===== config.mk =====
export PLATFORM = ihp-sg13g2
export DESIGN_NAME = uart_frame_tx_fifo
export DESIGN_NICKNAME = d
export VERILOG_FILES = /design/src/rtl/uart_frame_tx_fifo.sv
export SDC_FILE = /design/constraint.sdc
export NUM_CORES = 1
export LEC_CHECK = 0
export ABC_CLOCK_PERIOD_IN_PS = 1400
export BUFFER_PORTS_ARGS = -buffer_cell sg13g2_buf_2
export CORE_MARGIN = 25
export CORE_UTILIZATION = 55
export DETAILED_ROUTE_END_ITERATION = 10
export PLACE_DENSITY = 0.86
export SLEW_MARGIN = 20
export SYNTH_ARGS = -nofsm -noshare
export SYNTH_HDL_FRONTEND = slang
export SYNTH_SLANG_ARGS = --single-unit

===== constraint.sdc =====
create_clock -name CLK -period 1.4 [get_ports CLK]
set_input_delay 0.28 -clock CLK [delete_from_list [all_inputs] [get_ports CLK]]
set_output_delay 0.28 -clock CLK [all_outputs]
set_load 0.02 [all_outputs]

===== src/rtl/uart_frame_tx_fifo.sv =====
// ============================================================================
// uart_frame_tx_fifo
// ----------------------------------------------------------------------------
// UART frame transmitter fed by a small circular-buffer FIFO. Each queued word
// goes out as one frame:
//     start(0), DATA_WIDTH data bits LSB first, optional parity, 1 or 2 stops(1).
// Every bit lasts P = prescale clock cycles (0 is treated as 1). When the next
// word is already queued, frames are sent back-to-back with no idle cycle.
//
// Ports
//   CLK         in   1             UART-domain clock
//   RST         in   1             asynchronous active-low reset
//   wr_data     in   DATA_WIDTH    word to enqueue
//   wr_valid    in   1             enqueue request
//   wr_ready    out  1             FIFO not full (decoded from fifo_count)
//   tx_en       in   1             1: frames may start, 0: hold after current frame
//   par_en      in   1             1: append a parity bit
//   par_typ     in   1             0: even parity, 1: odd parity
//   stop2       in   1             1: two stop bits
//   prescale    in   PRESC_W       clock cycles per bit
//   tx_out      out  1             registered serial line, idles high
//   busy        out  1             transmitter not idle
//   frame_done  out  1             high during the last cycle of each frame
//   fifo_count  out  PTR_W+1       words currently queued
// ============================================================================
module uart_frame_tx_fifo #(
    parameter int DATA_WIDTH = 8,
    parameter int FIFO_DEPTH = 8,
    parameter int PTR_W      = 3,
    parameter int PRESC_W    = 6
) (
    input  logic                  CLK,
    input  logic                  RST,
    input  logic [DATA_WIDTH-1:0] wr_data,
    input  logic                  wr_valid,
    output logic                  wr_ready,
    input  logic                  tx_en,
    input  logic                  par_en,
    input  logic                  par_typ,
    input  logic                  stop2,
    input  logic [PRESC_W-1:0]    prescale,
    output logic                  tx_out,
    output logic                  busy,
    output logic                  frame_done,
    output logic [PTR_W:0]        fifo_count
);

    localparam logic [2:0] S_IDLE   = 3'd0;
    localparam logic [2:0] S_START  = 3'd1;
    localparam logic [2:0] S_DATA   = 3'd2;
    localparam logic [2:0] S_PARITY = 3'd3;
    localparam logic [2:0] S_STOP   = 3'd4;

    // Data-bit index 0..DATA_WIDTH-1 (DATA_WIDTH is 5..9).
    localparam int BIT_W = (DATA_WIDTH > 8) ? 4 : 3;

    // ------------------------------------------------------------------
    // FIFO storage and bookkeeping
    // ------------------------------------------------------------------
    logic [DATA_WIDTH-1:0] r_mem [FIFO_DEPTH];
    logic [PTR_W-1:0]      r_wr_ptr;
    logic [PTR_W-1:0]      r_rd_ptr;
    logic [PTR_W:0]        r_count;

    logic                  w_push;
    logic                  w_pop;
    logic                  w_full;
    logic [DATA_WIDTH-1:0] w_head;

    // ------------------------------------------------------------------
    // Transmitter state
    // ------------------------------------------------------------------
    logic [2:0]            r_state;
    logic [PRESC_W-1:0]    r_presc_cnt;
    logic [PRESC_W-1:0]    r_presc_lat;
    logic [BIT_W-1:0]      r_bit_cnt;
    logic [DATA_WIDTH-1:0] r_shift;
    logic                  r_par_bit;
    logic                  r_par_en;
    logic                  r_stop2;
    logic                  r_tx;
    logic                  r_busy;
    logic                  r_frame_done;

    logic [2:0]            w_state_next;
    logic [PRESC_W-1:0]    w_presc_next;
    logic [PRESC_W-1:0]    w_presc_lat_next;
    logic [BIT_W-1:0]      w_bit_next;
    logic [DATA_WIDTH-1:0] w_shift_next;
    logic                  w_par_bit_next;
    logic                  w_par_en_next;
    logic                  w_stop2_next;
    logic                  w_tx_next;
    logic                  w_frame_done_next;

    logic [PRESC_W-1:0]    w_p_eff;
    logic [PRESC_W-1:0]    w_presc_reload;
    logic                  w_bit_end;
    logic                  w_last;
    logic                  w_start;

    // ------------------------------------------------------------------
    // FIFO control
    // ------------------------------------------------------------------
    assign w_full     = (r_count == (PTR_W+1)'(FIFO_DEPTH));
    assign wr_ready   = ~w_full;
    // Gated on the registered count only: a write into a full FIFO is lost
    // even when the transmitter pops in the same cycle.
    assign w_push     = wr_valid & ~w_full;
    assign w_head     = r_mem[r_rd_ptr];
    assign fifo_count = r_count;

    always_ff @(posedge CLK) begin
        if (w_push) begin
            r_mem[r_wr_ptr] <= wr_data;
        end
    end

    always_ff @(posedge CLK or negedge RST) begin
        if (!RST) begin
            r_wr_ptr <= '0;
            r_rd_ptr <= '0;
            r_count  <= '0;
        end else begin
            if (w_push) begin
                r_wr_ptr <= r_wr_ptr + PTR_W'(1);
            end
            if (w_pop) begin
                r_rd_ptr <= r_rd_ptr + PTR_W'(1);
            end
            case ({w_push, w_pop})
                2'b10:   r_count <= r_count + (PTR_W+1)'(1);
                2'b01:   r_count <= r_count - (PTR_W+1)'(1);
                default: r_count <= r_count;
            endcase
        end
    end

    // ------------------------------------------------------------------
    // Transmitter next-state logic
    // ------------------------------------------------------------------
    assign w_p_eff        = (prescale == '0) ? PRESC_W'(1) : prescale;
    assign w_presc_reload = r_presc_lat - PRESC_W'(1);
    assign w_bit_end      = (r_presc_cnt == '0);

    // Last cycle of the final stop bit.
    assign w_last  = (r_state == S_STOP) && w_bit_end &&
                     (!r_stop2 || (r_bit_cnt == BIT_W'(1)));

    // A new frame is launched from idle or straight out of the previous one.
    assign w_start = ((r_state == S_IDLE) || w_last) && tx_en && (r_count != '0);
    assign w_pop   = w_start;

    always_comb begin
        w_state_next     = r_state;
        w_presc_next     = r_presc_cnt;
        w_presc_lat_next = r_presc_lat;
        w_bit_next       = r_bit_cnt;
        w_shift_next     = r_shift;
        w_par_bit_next   = r_par_bit;
        w_par_en_next    = r_par_en;
        w_stop2_next     = r_stop2;
        w_tx_next        = r_tx;

        if (r_state != S_IDLE) begin
            if (!w_bit_end) begin
                w_presc_next = r_presc_cnt - PRESC_W'(1);
            end else begin
                w_presc_next = w_presc_reload;
            end
        end

        case (r_state)
            S_IDLE: begin
                w_tx_next = 1'b1;
            end
            S_START: begin
                if (w_bit_end) begin
                    w_state_next = S_DATA;
                    w_tx_next    = r_shift[0];
                    w_shift_next = r_shift >> 1;
                    w_bit_next   = '0;
                end
            end
            S_DATA: begin
                if (w_bit_end) begin
                    if (r_bit_cnt == BIT_W'(DATA_WIDTH-1)) begin
                        if (r_par_en) begin
                            w_state_next = S_PARITY;
                            w_tx_next    = r_par_bit;
                        end else begin
                            w_state_next = S_STOP;
                            w_tx_next    = 1'b1;
                            w_bit_next   = '0;
                        end
                    end else begin
                        w_tx_next    = r_shift[0];
                        w_shift_next = r_shift >> 1;
                        w_bit_next   = r_bit_cnt + BIT_W'(1);
                    end
                end
            end
            S_PARITY: begin
                if (w_bit_end) begin
                    w_state_next = S_STOP;
                    w_tx_next    = 1'b1;
                    w_bit_next   = '0;
                end
            end
            S_STOP: begin
                w_tx_next = 1'b1;
                if (w_bit_end) begin
                    if (r_stop2 && (r_bit_cnt == '0)) begin
                        w_bit_next = BIT_W'(1);
                    end else begin
                        w_state_next = S_IDLE;
                    end
                end
            end
            default: begin
                w_state_next = S_IDLE;
                w_tx_next    = 1'b1;
            end
        endcase

        // Launch overrides whatever the state case decided; configuration
        // is captured here and held for the whole frame.
        if (w_start) begin
            w_state_next     = S_START;
            w_tx_next        = 1'b0;
            w_shift_next     = w_head;
            w_par_bit_next   = (^w_head) ^ par_typ;
            w_par_en_next    = par_en;
            w_stop2_next     = stop2;
            w_presc_lat_next = w_p_eff;
            w_presc_next     = w_p_eff - PRESC_W'(1);
            w_bit_next       = '0;
        end

        // frame_done is registered, so it is asserted when the next cycle
        // is going to be the last cycle of the final stop bit.
        w_frame_done_next = (w_state_next == S_STOP) && (w_presc_next == '0) &&
                            (!w_stop2_next || (w_bit_next == BIT_W'(1)));
    end

    always_ff @(posedge CLK or negedge RST) begin
        if (!RST) begin
            r_state      <= S_IDLE;
            r_presc_cnt  <= '0;
            r_presc_lat  <= PRESC_W'(1);
            r_bit_cnt    <= '0;
            r_shift      <= '0;
            r_par_bit    <= 1'b0;
            r_par_en     <= 1'b0;
            r_stop2      <= 1'b0;
            r_tx         <= 1'b1;
            r_busy       <= 1'b0;
            r_frame_done <= 1'b0;
        end else begin
            r_state      <= w_state_next;
            r_presc_cnt  <= w_presc_next;
            r_presc_lat  <= w_presc_lat_next;
            r_bit_cnt    <= w_bit_next;
            r_shift      <= w_shift_next;
            r_par_bit    <= w_par_bit_next;
            r_par_en     <= w_par_en_next;
            r_stop2      <= w_stop2_next;
            r_tx         <= w_tx_next;
            r_busy       <= (w_state_next != S_IDLE);
            r_frame_done <= w_frame_done_next;
        end
    end

    assign tx_out     = r_tx;
    assign busy       = r_busy;
    assign frame_done = r_frame_done;

endmodule


==> metrics.cfg <==
[die]
coreArea_um2 = 17650
die_h_um = 184.2
num_io_pins = 29
dieArea_um2 = 33940
die_w_um = 184.2
rows = 35
n_tap_cell = 0
start_util_pct = 56.13

[power_and_ir_drop]
p_sw_share_pct = 25.24
powerDensity_nw_per_um2 = 1110
peakVddDrop_v = 0.02993
pwr-share-clk_pct = 12.8
p_comb_share_pct = 34.3
p_int_w = 0.009434
power.switching_w = 0.003185
seqPwrFrac_pct = 52.9
leakage_nw = 477.1

[placement]
globalplace.congestion = 0.4876
dpl.hpwl_um = 12560
io_buffer_count = 28
dp.cells = 571

[sta]
drv_fanout = 1
fmaxAchievable_mhz = 704.8
fin_ws_ns = -0.01890
period_needed_ns = 1.419
slew_headroom_pct = 90.91
finalHoldViolations = 0
post-route-period-util_pct = 101.3
whs_ns = 0.1367
setup_violations = 1
clock_skew_ns = 0.004574
tightest_slew_ns = 0.2280
rsz0062_at_grt = yes
final_max_slew_viol_count = 0

[route]
drc_errors = 0
post_drt_wl_per_cell_um = 28.01
dr.first_iter.drc_count = 229
wl_um = 17060
viasPerCell = 6.386
vias = 3889
antenna_left = 0
drt_pass1_iterations = 4

[global_routing]
gr-total-overflow = 0
grt_usage_pct = 6.963
grt_pass1_vias = 4004
grt_pass1_wl_um = 27030
antenna_found_initial = 0
grt_max_degree = 17

[cells_and_area]
drive_above_1_share_pct = 15.27
layout.nets = 626
antenna_cells = 0
finalNonFillerCells = 609
final_common_cell = dfrbpq_1
nFillCells = 787
multiInputGateArea_um2 = 4199
regArea_um2 = 5200
area_growth_pct = 14.76
layout_common_cells = dfrbpq_1, mux2_1, tiehi, buf_1, buf_2

[setup_path]
cp.required_ns = 1.59
critical_path.startpoint_type = flop
cp_max_fo = 8
crit_slowest_cell = dfrbpq_2
arrival_ns = 1.61
endpoint_kind = flop
cp_slowest_stage_delay_ns = 0.20
path_class = flop to flop
path_cells = nor4_2 -> nand2_2 -> buf_1 -> o21ai_1 -> a22oi_1 -> a21oi_1 -> nand3_1 -> a221oi_1
r2r-start = r_presc_cnt[2]
worstSetupStartpoint = r_presc_cnt[2]

[clocking]
cts_tree = done
cts_buffer_depth = 2
clkTransAtPathRegs_ns = 0.04
ctsHoldBuffers = 0
worstSkewPairLatency_ns = 0.34
clock-sinks = 106
cts_buffers = 17
ctsHtreeMaxLevel = 4
cts_root_buf = buf_4

[hold_path]
hold_class = primary input to flop
hp-start = stop2

[yosys]
ys_top_cells_by_area = dfrbpq_1, mux2_1, mux4_1, o21ai_1, xnor2_1
yosys_warnings = 1
syn-instance-count = 459
synth_area_leader_cell = dfrbpq_1
netlist_area_um2 = 9908
synth_top_area_share_pct = 52.41
synth_cell_type_count = 35
syn_avg_cell_area_um2 = 21.59
ys_seq_area_share_pct = 52.41
ys_ff_latch = 106

[flow_run]
maxCapViolCount = 0

[outcome]
violations = max-fanout violations, negative setup slack
status = complete, but fails checks

-- Yosys cell counts (all sizes together) --
cell,instances
nand3b,1
a22oi,5
and4,1
mux2,92
or4,1
and3,1
inv,12
nand4,6
nand3,12
mux4,16
nor4,3
or2,6
nand2,17
tiehi,1
nor3,16
buf,41
o21ai,29
nor2b,7
a21oi,24
nand2b,6
xor2,6
a221oi,3
and2,10
nor2,20
dfrbpq,106
xnor2,15
or3,2
-- power by group through the flow --
stage / clock network (W) / logic, W / registers [W]
4_1_cts: 0.00164 / 0.00424 / 0.00668
3_5_place_dp: 0 / 0.00416 / 0.00671
2_1_floorplan: 0 / 0.00328 / 0.00653
6_report: 0.00161 / 0.00433 / 0.00668
5_1_grt: 0.00175 / 0.00467 / 0.00679
3_3_place_gp: 0 / 0.00396 / 0.00664
-- timing repair --
| item | in CTS | in global routing |
|---|---|---|
| pin swaps | 5 | 14 |
| setup buffers | 5 | 11 |
| endpoints found under the hold margin | 0 | 0 |
| resized for setup | 5 | 12 |
| endpoints found under the setup margin | 10 | 23 |
| gates cloned | 0 | 0 |
-- cell families after synthesis --
family	Yosys count	synth area share (%)
buffers and inverters	53	5.567
AOI/OAI and AO/OA	61	5.895
muxes	108	23.00
DFF	106	52.41
and+or+nand+nor	109	9.980
xor gates and xnor gates	21	3.076
other	1	0.07325
-- worst max-delay path, delay by kind of cell, from the launching register on --
family	cells	cell delay [ns]
AND/OR/NAND/NOR	3	0.37
flip-flops	1	0.20
buffers and inverters	1	0.16
AO/OA/AOI/OAI	4	0.53
-- final timing paths --
kind                             endpoint  cells after the start  slack (ns)
setup / recovery               frame_done                      8       -0.02
hold / removal                    r_stop2                      3        0.14
setup reg to reg               frame_done                      8       -0.02
hold reg to reg                 r_par_bit                      2        0.29
max in group asynchronous      r_state[1]                      3        0.87
min in group asynchronous  r_presc_lat[0]                      1        0.17
-- per-stage QoR --
stage	util [%]	setup slack, ns	total power, W	setup TNS [ns]	area [µm²]
after floorplan	-	-0.02292	0.009814	-0.1602	10380
after global placement	61.05	0.04139	0.01059	0	10780
after detailed placement	61.05	-0.03475	0.01087	-0.03571	10780
after CTS	63.74	-0.005207	0.01255	-0.009675	11250
after global routing	64.41	-0.09200	0.01320	-0.9523	11370
final	64.41	-0.01890	0.01262	-0.01890	11370
-- cell type report --
class	count	share of cell area, %
repair buffers	105	8.952
clock inverters	6	0.2872
inverters	12	0.5744
flip-flops and latches	106	45.73
tie cells	64	4.085
clock buffers	17	3.447
multi-input cells	299	36.92
-- routing by layer --
layer / share of wire, % / track usage (%) / routed length, µm / vias to the layer above
Metal5: 0 / 0 / 0 / -
Metal4: 4.4 / 0.1595 / 747 / 0
Metal3: 39 / 9.908 / 6633 / 153
Metal2: 57 / 18.83 / 9676 / 1774
Metal1: - / - / - / 1962
-- sequential cells by signal, indices dropped and copies added, names as in the netlist --
name,count
r_par_bit,1
r_shift,8
frame_done,1
busy,1
r_wr_ptr,3
r_rd_ptr,3
r_stop2,1
r_par_en,1
r_presc_lat,6
r_bit_cnt,3
fifo_count,4
tx_out,1
r_mem,64
r_presc_cnt,6
r_state,3
(Power assumes the default switching activity.)
